<file path="config.mk">
export PLATFORM = asap7
export DESIGN_NAME = asrm_irq_ctrl
export DESIGN_NICKNAME = d
export VERILOG_FILES = /design/src/rtl/asrm_irq_ctrl_pkg.sv /design/src/rtl/asrm_irq_sync.sv /design/src/rtl/asrm_irq_ctrl.sv
export SDC_FILE = /design/constraint.sdc
export NUM_CORES = 1
export LEC_CHECK = 0
export ABC_AREA = 1
export BUFFER_PORTS_ARGS = -buffer_cell BUFx2_ASAP7_75t_R
export CORE_MARGIN = 1.5
export CORE_UTILIZATION = 48
export CORNER = WC
export CTS_CLUSTER_DIAMETER = 15
export DETAILED_ROUTE_END_ITERATION = 8
export GPL_ROUTABILITY_DRIVEN = 0
export PLACE_DENSITY = 0.71
export SLEW_MARGIN = 25
export SYNTH_ARGS = -nofsm -noshare
export SYNTH_HDL_FRONTEND = slang
export SYNTH_SLANG_ARGS = --single-unit
</file>
<file path="constraint.sdc">
# times in ps, capacitances in fF
create_clock -name clk -period 1210 [get_ports clk]
set_clock_uncertainty 15 [all_clocks]
set_input_delay 60.5 -clock clk [delete_from_list [all_inputs] [get_ports clk]]
set_output_delay 60.5 -clock clk [all_outputs]
set_load 2 [all_outputs]
</file>
<file path="src/rtl/asrm_irq_ctrl_pkg.sv">
// asrm_irq_ctrl_pkg: shared constants and helpers for the asrm interrupt controller.
//   Instruction encodings and the PC register-bus index are the asrm ISA values
//   shared with the rest of the CPU (inst_setint, inst_retint, pc_id).
//   lowest_set() is the fixed-priority encoder used for both arbitration and
//   retint bookkeeping (index 0 is the most urgent).
package asrm_irq_ctrl_pkg;

    localparam int unsigned MAX_INT = 16;   // channel select is 4 bits wide
    localparam int unsigned CH_W    = 4;
    localparam int unsigned REG_W   = 4;

    // inst_setint: {INST_SETINT_OP, channel}; inst_retint: full opcode byte
    localparam logic [3:0]       INST_SETINT_OP = 4'hE;
    localparam logic [7:0]       INST_RETINT    = 8'hF0;
    localparam logic [REG_W-1:0] PC_ID          = 4'hF;

    typedef struct packed {
        logic            valid;
        logic [CH_W-1:0] idx;
    } prio_t;

    // Lowest set bit of req, i.e. the most urgent requester.
    function automatic prio_t lowest_set(input logic [MAX_INT-1:0] req);
        prio_t r;
        r.valid = 1'b0;
        r.idx   = '0;
        for (int i = MAX_INT - 1; i >= 0; i--) begin
            if (req[i]) begin
                r.valid = 1'b1;
                r.idx   = CH_W'(i);
            end
        end
        return r;
    endfunction

endpackage

</file>
<file path="src/rtl/asrm_irq_sync.sv">
// asrm_irq_sync: per-channel 2-FF synchroniser plus rising-edge detector.
//   clk, reset   clock, synchronous active-low reset
//   async_in     raw interrupt pin
//   level_o      synchronised level (second FF)
//   rise_c       one-cycle pulse on a synchronised 0->1 transition
module asrm_irq_sync (
    input  logic clk,
    input  logic reset,
    input  logic async_in,
    output logic level_o,
    output logic rise_c
);

    logic s1_q, s1_d;
    logic s2_q, s2_d;
    logic s3_q, s3_d;   // previous synchronised value, for edge detection

    always_comb begin
        s1_d = async_in;
        s2_d = s1_q;
        s3_d = s2_q;
    end

    always_ff @(posedge clk) begin
        if (!reset) begin
            s1_q <= 1'b0;
            s2_q <= 1'b0;
            s3_q <= 1'b0;
        end else begin
            s1_q <= s1_d;
            s2_q <= s2_d;
            s3_q <= s3_d;
        end
    end

    assign level_o = s2_q;
    assign rise_c  = s2_q & ~s3_q;

endmodule

</file>
<file path="src/rtl/asrm_irq_ctrl.sv">
// asrm_irq_ctrl: nested, fixed-priority interrupt controller for the asrm CPU.
//   clk, reset        clock, synchronous active-low reset
//   ext_int           asynchronous interrupt lines, one per channel
//   edge_mode         per channel: 1 = rising edge, 0 = level high
//   int_mask          per channel: 1 = enabled
//   cpu_update        CPU retires the current instruction this cycle
//   instruction       current opcode byte (setint channel in [3:0])
//   working_register  WR value, source of setint vectors
//   program_counter   PC of the current, not-yet-executed instruction
//   int_take          take interrupt this cycle ("int" is a reserved word)
//   out_routine       vector of the channel being taken
//   out, out_reg      register write bus contribution; 0 when idle
//   nest_level        return-address stack occupancy
// int_take, out_routine, out and out_reg are combinational from registered
// state and the current instruction, as the CPU consumes them in the same cycle.
module asrm_irq_ctrl
    import asrm_irq_ctrl_pkg::*;
#(
    parameter  int unsigned wordsize   = 16,
    parameter  int unsigned NUM_INT    = 8,
    parameter  int unsigned NEST_DEPTH = 4,
    localparam int unsigned LVL_W      = $clog2(NEST_DEPTH + 1)
) (
    input  logic                clk,
    input  logic                reset,
    input  logic [NUM_INT-1:0]  ext_int,
    input  logic [NUM_INT-1:0]  edge_mode,
    input  logic [NUM_INT-1:0]  int_mask,
    input  logic                cpu_update,
    input  logic [7:0]          instruction,
    input  logic [wordsize-1:0] working_register,
    input  logic [wordsize-1:0] program_counter,
    output logic                int_take,
    output logic [wordsize-1:0] out_routine,
    output logic [wordsize-1:0] out,
    output logic [REG_W-1:0]    out_reg,
    output logic [LVL_W-1:0]    nest_level
);

    logic [NUM_INT-1:0]  sync_level;
    logic [NUM_INT-1:0]  sync_rise;

    logic [NUM_INT-1:0]  pending_q, pending_d;
    logic [NUM_INT-1:0]  in_service_q, in_service_d;
    logic [wordsize-1:0] vector_q [NUM_INT];
    logic [wordsize-1:0] vector_d [NUM_INT];
    logic [wordsize-1:0] stack_q  [NEST_DEPTH];
    logic [wordsize-1:0] stack_d  [NEST_DEPTH];
    logic [LVL_W-1:0]    sp_q, sp_d;

    logic [NUM_INT-1:0]  eligible;
    prio_t               win;
    prio_t               isr_top;
    logic                win_ok;
    logic                stack_full;
    logic                take_c;
    logic                setint_c;
    logic                retint_c;
    logic [wordsize-1:0] routine_c;
    logic [wordsize-1:0] stack_top_c;

    // One synchroniser/edge detector per channel
    for (genvar g = 0; g < NUM_INT; g++) begin : g_sync
        asrm_irq_sync u_sync (
            .clk      (clk),
            .reset    (reset),
            .async_in (ext_int[g]),
            .level_o  (sync_level[g]),
            .rise_c   (sync_rise[g])
        );
    end

    // Arbitration and instruction decode
    always_comb begin
        eligible   = pending_q & int_mask & ~in_service_q;
        win        = lowest_set(MAX_INT'(eligible));
        isr_top    = lowest_set(MAX_INT'(in_service_q));
        // Only preempt when strictly more urgent than everything in service
        win_ok     = win.valid & (~isr_top.valid | (win.idx < isr_top.idx));
        stack_full = (sp_q == LVL_W'(NEST_DEPTH));
        take_c     = cpu_update & win_ok & ~stack_full;
        setint_c   = cpu_update & ~take_c & (instruction[7:4] == INST_SETINT_OP);
        retint_c   = cpu_update & ~take_c & (instruction == INST_RETINT) & (sp_q != '0);

        routine_c = '0;
        for (int i = 0; i < NUM_INT; i++) begin
            if (win.idx == CH_W'(i)) routine_c = vector_q[i];
        end

        stack_top_c = '0;
        for (int i = 0; i < NEST_DEPTH; i++) begin
            if (sp_q == LVL_W'(i + 1)) stack_top_c = stack_q[i];
        end
    end

    // Next-state for pending, in-service, vectors and the return stack
    always_comb begin
        pending_d    = pending_q;
        in_service_d = in_service_q;
        vector_d     = vector_q;
        stack_d      = stack_q;
        sp_d         = sp_q;

        // Edge: a new rise wins over a same-cycle clear by the take
        for (int i = 0; i < NUM_INT; i++) begin
            if (edge_mode[i]) begin
                pending_d[i] = (pending_q[i] & ~(take_c & (win.idx == CH_W'(i))))
                               | sync_rise[i];
            end else begin
                pending_d[i] = sync_level[i];
            end
        end

        if (take_c) begin
            sp_d = sp_q + LVL_W'(1);
            for (int i = 0; i < NEST_DEPTH; i++) begin
                if (sp_q == LVL_W'(i)) stack_d[i] = program_counter;
            end
            for (int i = 0; i < NUM_INT; i++) begin
                if (win.idx == CH_W'(i)) in_service_d[i] = 1'b1;
            end
        end else if (setint_c) begin
            // Channels at or above NUM_INT match no entry and are ignored
            for (int i = 0; i < NUM_INT; i++) begin
                if (instruction[3:0] == CH_W'(i)) vector_d[i] = working_register;
            end
        end else if (retint_c) begin
            sp_d = sp_q - LVL_W'(1);
            for (int i = 0; i < NUM_INT; i++) begin
                if (isr_top.idx == CH_W'(i)) in_service_d[i] = 1'b0;
            end
        end
    end

    // State registers
    always_ff @(posedge clk) begin
        if (!reset) begin
            pending_q    <= '0;
            in_service_q <= '0;
            vector_q     <= '{default: '0};
            stack_q      <= '{default: '0};
            sp_q         <= '0;
        end else begin
            pending_q    <= pending_d;
            in_service_q <= in_service_d;
            vector_q     <= vector_d;
            stack_q      <= stack_d;
            sp_q         <= sp_d;
        end
    end

    assign int_take    = take_c;
    assign out_routine = take_c ? routine_c : '0;
    assign out         = retint_c ? stack_top_c : '0;
    assign out_reg     = retint_c ? PC_ID : '0;
    assign nest_level  = sp_q;

endmodule

</file>
Yosys cells after proc, flatten, opt, wreduce, memory -nomap -nowiden
Index checks and enable logic that the tools add are counted.
{"block": "totals", "register_bits": 235}
{"block": "op_classes", "bitwise": 62, "magnitude_cmp": 1, "addsub": 2, "reduce_logical": 35, "eq_ne": 36, "muxes": 61}
{"operator": "$mux 16", "n": 14}
{"operator": "$mux 5", "n": 16}
{"operator": "$eq 4x3->1 const B", "n": 12}
{"operator": "$reduce_and 4->1", "n": 8}
{"operator": "$and 1x1->1", "n": 31}
{"operator": "$eq 4x2->1 const B", "n": 6}
{"operator": "$mux 1", "n": 24}
{"operator": "$mux 8", "n": 3}
{"operator": "$reduce_and 3->1", "n": 8}
{"operator": "$not 1->1", "n": 19}
{"operator": "$reduce_bool 2->1", "n": 9}
{"operator": "$and 8x8->8", "n": 2}
{"operator": "$ne 2x1->1 const B", "n": 8}
{"operator": "$eq 4x1->1 const B", "n": 3}
{"operator": "$logic_not 4->1", "n": 3}
{"operator": "$reduce_and 2->1", "n": 5}
{"operator": "$mux 3", "n": 3}
{"operator": "$or 1x1->1", "n": 9}
{"operator": "$eq 8x8->1 const B", "n": 1}
{"operator": "$not 8->8", "n": 1}
{"operator": "$eq 3x2->1 const B", "n": 2}
{"operator": "$eq 4x4->1 const B", "n": 1}
{"operator": "$lt 4x4->1", "n": 1}
{"operator": "$mux 4", "n": 1}
{"operator": "other kinds (7)", "n": 7}

Longest topological paths before layout
Gate-level depths: netlist of run 1.
{"block": "depth", "depth_word": 22, "ltp_mapped": 16, "depth_no_buf": 14}

Hierarchy
Synthesis of run 1 repeated with hierarchy kept, for this count alone.
{"block": "hier_totals", "cells_unflattened": 1584, "area_unflattened_um2": 199.513}
{"mod": "asrm_irq_ctrl", "area_each_um2": 186.332, "instances": 1, "cells_per_inst": 1504}
{"mod": "asrm_irq_sync", "area_each_um2": 1.648, "instances": 8, "cells_per_inst": 10}

Least setup slack after synthesis of run 1
Ideal clock, no wire load.
{"block": "synth_path", "path_type": "reg-to-output", "start": "register in_service_q[4]", "end": "output out_routine[13]", "required_time_ps": 1134.5, "arrival_time_ps": 566.9, "path_stages_with_launch": 13, "path_buffers": 1, "path_slack_ps": 567.6, "cell_sequence": "DFFHQNx1 > NAND2x2 > NOR2x1 > NOR2x1 > AND2x2 > NOR2x1 > INVx1 > NAND2x1 > BUFx3 > NOR2x1 > OR3x1 > NOR2x1 > OAI21x1"}
{"block": "synth_between", "elab_chain_len": 17, "word_cells_on_any_way": 35, "cone_classes": "order compare: 1; eq/ne: 7; mux: 19; bitwise: 7; reduce/logical: 1"}
{"item": "start, declared", "line": "asrm_irq_ctrl.sv:44", "text": "logic [NUM_INT-1:0] in_service_q, in_service_d;"}
{"item": "start signal, assigned", "line": "asrm_irq_ctrl.sv:145", "text": "in_service_q <= in_service_d;"}
{"item": "$not 8->8", "line": "asrm_irq_ctrl.sv:75", "text": "eligible = pending_q & int_mask & ~in_service_q;"}
{"item": "$and 8x8->8", "line": "asrm_irq_ctrl.sv:75"}
{"item": "$mux 5 (5 in a row)", "line": "asrm_irq_ctrl_pkg.sv:28", "text": "if (req[i]) begin"}
{"item": "$logic_not 4->1", "line": "asrm_irq_ctrl.sv:87", "text": "if (win.idx == CH_W'(i)) routine_c = vector_q[i];"}
{"item": "$mux 16 (8 in a row)", "line": "asrm_irq_ctrl.sv:87"}
{"item": "$mux 16 *", "line": "asrm_irq_ctrl.sv:153", "text": "assign out_routine = take_c ? routine_c : '0;"}
{"item": "end, declared", "line": "asrm_irq_ctrl.sv:34", "text": "output logic [wordsize-1:0] out_routine,"}
Every way passes the cells marked *; elsewhere a longest branch is shown, timed or not.

Final worst setup path of run 1
{"block": "layout_path", "start": "register in_service_q[6]", "end": "output out_routine[13]"}
{"block": "layout_between", "elab_chain_len": 19, "word_cells_on_any_way": 39, "cone_classes": "order compare: 1; eq/ne: 7; mux: 23; bitwise: 7; reduce/logical: 1"}
{"item": "$not 8->8", "line": "asrm_irq_ctrl.sv:75"}
{"item": "$and 8x8->8", "line": "asrm_irq_ctrl.sv:75"}
{"item": "$mux 5 (7 in a row)", "line": "asrm_irq_ctrl_pkg.sv:28"}
{"item": "$logic_not 4->1", "line": "asrm_irq_ctrl.sv:87"}
{"item": "$mux 16 (8 in a row)", "line": "asrm_irq_ctrl.sv:87"}
{"item": "$mux 16 *", "line": "asrm_irq_ctrl.sv:153"}
Marked as above.

==> impl_metrics.toml, run 1 <==
[run_status]
run_status = "finished, final reports clean"

[routing]
drc = 0
wl_m2_mm = 1.72
vias_per_cell = 7.37
drt_first_pass_iters = 4
dr_total_vias = 14000
detail_route.wl_per_cell_um = 2.36
m3WireLength_mm = 2.16
detail_route.iter0.violations = 263
wl_m4_um = 499
detail-route-antenna-nets = 0
wl_mm = 4.49

[timing]
max_slew.worst_pin.slew_ps = 233
report.final.setup_viol = 0
layout_min_cycle_time_ps = 982
fin_setup_tns_ps = 0
final.period_utilization = 0.812
timing.slew.headroom = 0.273
maxClockFrequency_mhz = 1020
finalHoldViolCount = 0
timing.final.ws_setup_ps = 228
setup_repair_after_global_routing_missed_its_margin = "false"
timing_max_transition_violations_final = 0

[layout]
nets = 1806
finalInstanceArea_um2 = 222
layout-drive-gt1-share = 0.297
diodes = 0
layout-area-overhead-vs-synth_pct = 11.6
finalCoreUtilization = 0.546

[cts]
htree_levels = 1
clock_tree.buffer_depth = 3
cts_inserted_buffers = 30
path_clk_slew_ps = 23
tritoncts = "built"
worst_skew_pair.late_latency_ps = 150
cts.root.buffer_cell = "BUFx4_ASAP7_75t_R"
postCtsSetupRepairBufs = 0
tritoncts_num_sinks = 235

[floorplanning]
die_outline_area_um2 = 545
placement_rows = 74
core_um2 = 406
die_width_um = 23.3
boundaryPins = 107
fp.dieH_um = 23.3
starting_density_of_the_core = 0.490

[power]
power.share.clock = 0.374
power.leakage_nw = 2800
switching_power_mw = 0.105
comb_power_frac = 0.151
internal_power_mw = 0.295
power.sequential.fraction = 0.474
power_density_nw_per_um2 = 1810
swShare = 0.260
power.total_mw = 0.402
peakVddDrop_mv = 0.733

[setup_path]
worstPathMaxFanout = 27
worstPathRequired_ps = 1135
worst-r2r-cell-count = 10
worstPathArrival_ps = 906
criticalPathCategory = "flip-flop to output port"
worstSetupEndpointType = "output port"
worst_setup_path_start_kind = "flip-flop"

[global_routing]
global_route_wire_length_before_repair_mm = 6.92
grt_max_degree = 60
grt_pass1_vias = 13100
global_route.overflow_total = 0
total_track_usage = 0.0987

[synth]
ys_seq_elements = 235
yosys_warnings = 1
number_of_nets_in_the_synthesized_netlist = 1647
yosys.area.top_type = "DFFHQNx1_ASAP7_75t_R"
synthTopCellsByArea = "DFFHQNx1_ASAP7_75t_R (34%), OAI21x1_ASAP7_75t_R (10%), NAND3x1_ASAP7_75t_R (9.3%)"
postSynth.asyncResetShare = 0
ys_seq_area_frac = 0.345
mappedNetlistArea_um2 = 199
synth_top_flop_cell = "DFFHQNx1_ASAP7_75t_R"
post_synth.cell_area_avg_um2 = 0.126
post_synth_inst_count = 1580
synth_top_area_frac = 0.345
post_synth_num_cell_types = 35

[run]
timing.max_cap.violations = 0

[placed_design]
port-buffer-count = 106
post_dp_cell_area_um2 = 198
dpl_worst_slack_ps = 399
dp_hpwl_mm = 2.83

[min_path]
hp-class = "input pin to flip-flop"
min_delay_path_depth = 6
worst max-delay path: stages, from the launching register on:
cell	delay (ps)
DFFHQNx1_ASAP7_75t_R	110
NAND2x1_ASAP7_75t_R	27
NOR2x1_ASAP7_75t_R	35
NOR2x1_ASAP7_75t_R	30
OAI21x1_ASAP7_75t_R	30
NAND2x2_ASAP7_75t_R	29
NOR2x1_ASAP7_75t_R	21
BUFx2_ASAP7_75t_R	84
NAND2x1_ASAP7_75t_R	73
INVx2_ASAP7_75t_R	120
AOI221x1_ASAP7_75t_R	74
OAI21x1_ASAP7_75t_R	26
NOR2x1_ASAP7_75t_R	27
OAI21x1_ASAP7_75t_R	22
BUFx2_ASAP7_75t_R	36
power groups by stage:
stage,Clock (mW),Combinational [mW],Sequential (mW)
floorplan,0,0.0444,0.196
global placement,0,0.0504,0.197
detailed placement,0,0.0514,0.197
CTS,0.151,0.0581,0.191
global route,0.158,0.0636,0.191
finish,0.150,0.0608,0.191
routing by layer:
metal  part of all wire  GRT usage  up-vias
M1                    -          -     5458
M3                 0.48      0.200      755
M7              0.00067   0.000625        -
M4                 0.11     0.0307      105
M5                0.026     0.0157        3
M2                 0.38      0.233     7710
M6              0.00045   0.000456        3
repair_timing:
| action | in CTS | in global routing |
|---|---|---|
| gates resized for setup | 0 | 0 |
| setup endpoints to repair | 0 | 0 |
| hold endpoints to repair | 209 | 51 |
| hold buffers | 152 | 13 |
area by class of cell:
cell class | count | area (um2)
multi-input cells | 918 | 104
repair buffers | 318 | 26.9
fillers | 2069 | 184
clock inverters | 1 | 0.0729
flip-flops and latches | 235 | 68.5
well taps | 148 | 4.32
inverters | 236 | 10.4
clock buffers | 49 | 7.17
placed cells by master (no fill, tap or decap), drive strengths merged:
master	netlist	routed
XNOR2	1	1
XOR2	1	1
AND3	27	27
OR3	16	16
NOR3	6	6
AND2	35	35
DFFHQN	235	235
AOI22	3	3
INV	236	237
OAI22	5	5
AO32	23	23
OA21	31	31
AOI221	9	9
OAI21	177	177
NAND2	126	126
OA211	67	67
OR5	1	1
AO21	32	32
AO22	10	10
BUF	191	367
AND4	3	3
NAND3	116	116
NOR2	97	97
AOI21	132	132
per-stage QoR:
| step | hold WS, ps | std cells |
|---|---|---|
| after floorplan | 55.1 | 1580 |
| after global placement | 56.8 | 1668 |
| final | 10.1 | 1905 |
| after detailed placement | 56.6 | 1672 |
| after global routing | 0.221 | 1905 |
| after CTS | 0.218 | 1874 |
cell families (layout without fill, tap and decap cells):
group,after synthesis,count (layout),share of synthesized area
buf+inv,427,604,0.131
simple gates,427,427,0.237
compound gates,489,489,0.286
xor+xnor,2,2,0.00161
flops,235,235,0.345
state kept, by name, indices dropped and copies added, names as in the netlist:
register	cells
g_sync.u_sync.s3_q	8
nest_level	3
vector_q	128
in_service_q	8
stack_q	64
pending_q	8
g_sync.u_sync.s1_q	8
g_sync.u_sync.level_o	8
synthesized netlist by cell type (2+ instances only):
master,n
INVx1_ASAP7_75t_R,234
NAND2x1_ASAP7_75t_R,123
BUFx2_ASAP7_75t_R,151
OA21x2_ASAP7_75t_R,31
OR3x1_ASAP7_75t_R,16
NOR3x1_ASAP7_75t_R,5
NAND3x1_ASAP7_75t_R,115
AOI22x1_ASAP7_75t_R,3
BUFx6f_ASAP7_75t_R,4
AOI221x1_ASAP7_75t_R,9
AND2x2_ASAP7_75t_R,35
BUFx4f_ASAP7_75t_R,13
INVx2_ASAP7_75t_R,2
AND4x1_ASAP7_75t_R,3
BUFx3_ASAP7_75t_R,11
AO21x1_ASAP7_75t_R,32
NAND2x2_ASAP7_75t_R,3
BUFx12f_ASAP7_75t_R,2
BUFx4_ASAP7_75t_R,10
NOR2x1_ASAP7_75t_R,93
AND3x1_ASAP7_75t_R,23
DFFHQNx1_ASAP7_75t_R,235
OAI21x1_ASAP7_75t_R,177
AO32x1_ASAP7_75t_R,23
OAI22x1_ASAP7_75t_R,5
AND3x2_ASAP7_75t_R,4
AO22x1_ASAP7_75t_R,10
AOI21x1_ASAP7_75t_R,132
NOR2x2_ASAP7_75t_R,4
OA211x2_ASAP7_75t_R,67
final timing paths:
| check | startpoint | to | slack (ps) |
|---|---|---|---|
| setup / recovery | in_service_q[6] | out_routine[13] | 228 |
| hold reg to reg | g_sync[6].u_sync.s1_q | g_sync[6].u_sync.level_o | 52 |
| setup reg to reg | nest_level[2] | vector_q[37] | 407 |
| hold / removal | edge_mode[3] | pending_q[3] | 10 |
(Power assumes the default switching activity.)
==> run 2, diff against run 1 <==
- clock period: 1210 -> 970 ps (I/O delays scaled with it)
==> impl_metrics.toml, run 2 (same netlist as run 1, synthesis figures left out) <==
[layout]
regArea_um2 = 68.5
largest_register_ff_count = 128
final_common_cell = "BUFx2_ASAP7_75t_R"
nets = 1808
fillCellCount = 2052
layout-drive-gt1-share = 0.299
layout-area-overhead-vs-synth_pct = 11.2
diodes = 0
reg_with_most_ffs = "vector_q"
mostFrequentLayoutCells = "BUFx2_ASAP7_75t_R (305), DFFHQNx1_ASAP7_75t_R (235), INVx1_ASAP7_75t_R (230), OAI21x1_ASAP7_75t_R (177), AOI21x1_ASAP7_75t_R (132)"
top_regs = "vector_q x128, stack_q x64"
multiInputGateArea_um2 = 104
finalCoreUtilization = 0.545

[setup_path]
path_buf_inv = 3
reg2reg_from = "in_service_q[7]"
worstSetupEndpointType = "output port"
worstPathArrival_ps = 834
worstPathRequired_ps = 907
cp_cell_sequence = "NAND2x2, NOR2x2, NOR2x1, AND2x2, NOR2x1, INVx1, NAND2x1, BUFx2, NOR2x1, OR3x1, NOR3x1, OAI21x1, BUFx2"
critical_path.max_stage_delay_ps = 122
criticalPathCategory = "flip-flop to output port"
worstPathMaxFanout = 13
worst_setup_path_start_kind = "flip-flop"
rrSetupSlack_ps = 230
cp_common_cell = "NOR2x1_ASAP7_75t_R"
crit_path_top_delay_cell = "DFFHQNx1_ASAP7_75t_R"
worst-r2r-cell-count = 14
timing.rr.end = "stack_q[51]"
critical-path-top-delay-family = "simple AND/OR/NAND/NOR gates"

[cts]
postCtsSetupRepairBufs = 0
cts_inserted_buffers = 30
tritoncts_num_sinks = 235
worst_skew_pair.late_latency_ps = 154
cts.root.buffer_cell = "BUFx4_ASAP7_75t_R"
clock_tree.buffer_depth = 3
tritoncts = "built"
htree_levels = 1
path_clk_slew_ps = 24

[timing]
final.period_utilization = 0.925
report.final.setup_viol = 0
maxClockFrequency_mhz = 1110
max_slew.worst_pin.slew_ps = 233
layout_min_cycle_time_ps = 898
timing.slew.headroom = 0.271
finalHoldWorstSlack_ps = 6.71
setup_repair_after_global_routing_missed_its_margin = "false"
finalHoldViolCount = 0
timing.final.ws_setup_ps = 72.4
fin_setup_tns_ps = 0
timing_max_transition_violations_final = 0

[floorplanning]
die_width_um = 23.3
placement_rows = 74
fp.dieH_um = 23.3
boundaryPins = 107
core_um2 = 406
die_outline_area_um2 = 545
starting_density_of_the_core = 0.490

[routing]
vias_per_cell = 7.42
wl_mm = 4.53
detail-route-antenna-nets = 0
dr_total_vias = 14200
detail_route.wl_per_cell_um = 2.37
drc = 0
drt_first_pass_iters = 4
detail_route.iter0.violations = 209

[run_status]
run_status = "finished, final reports clean"

[power]
power_density_nw_per_um2 = 2330
power.total_mw = 0.515
peakVddDrop_mv = 1.27
power.leakage_nw = 2780

[global_routing]
grt_max_degree = 58
total_track_usage = 0.0995
grt_pass1_vias = 13000
global_route_wire_length_before_repair_mm = 6.97
global_route.overflow_total = 0

[min_path]
min_delay_path_depth = 5
hp-class = "input pin to flip-flop"
min_delay_worst_endpoint = "vector_q[113]"
timing.hold.worst.start = "working_register[1]"

[placed_design]
port-buffer-count = 106
dpl_worst_slack_ps = 235
dp_hpwl_mm = 2.92

[run]
timing.max_cap.violations = 0
-- run 2: report_power, final --
group          internal, mW  switching [mW]  total (mW)
logic                0.0264          0.0450      0.0735
clock network         0.120          0.0838       0.204
registers             0.233         0.00357       0.238
-- run 2: timing repair --
action	in CTS	in global routing
hold endpoints to repair	214	7
gates resized for setup	0	0
hold buffers	170	3
-- run 2: worst max-delay path by stage --
stage / start / end / depth (start not counted)
2_1_floorplan: in_service_q[4] / out_routine[13] / 12
3_3_place_gp: in_service_q[7] / out_routine[0] / 12
3_5_place_dp: in_service_q[7] / out_routine[0] / 12
4_1_cts: in_service_q[7] / out_routine[0] / 12
5_1_grt: in_service_q[7] / out_routine[0] / 13
6_report: in_service_q[7] / out_routine[0] / 13
-- run 2: metrics by stage --
step                cells  area, um2
CTS                  1897        219
detailed placement   1674        198
global placement     1672        198
global route         1910        221
floorplan            1580        199
finish               1910        221
-- run 2: area by class of cell --
cell class	count	share of cell area
Multi-Input combinational cell	918	0.472
Sequential cell	235	0.310
Timing Repair Buffer	320	0.114
Inverter	236	0.0473
Clock buffer	51	0.0357
Clock inverter	2	0.00178
Tap cell	148	0.0195
-- run 2: worst min-delay path: stages --
cell and delay (ps):
BUFx2_ASAP7_75t_R 25, BUFx2_ASAP7_75t_R 28, BUFx2_ASAP7_75t_R 48, OAI21x1_ASAP7_75t_R 25
NOR2x1_ASAP7_75t_R 16
-- run 2: layer usage --
| metal | GRT usage | routed length, um | share of wire | vias up |
|---|---|---|---|---|
| M1 | - | - | - | 5464 |
| M2 | 0.240 | 1710 | 0.38 | 7821 |
| M3 | 0.203 | 2180 | 0.48 | 804 |
| M4 | 0.0249 | 533 | 0.12 | 88 |
| M5 | 0.0139 | 100 | 0.022 | 0 |
| M6 | 0 | 0 | 0 | 0 |
| M7 | 0 | 0 | 0 | - |
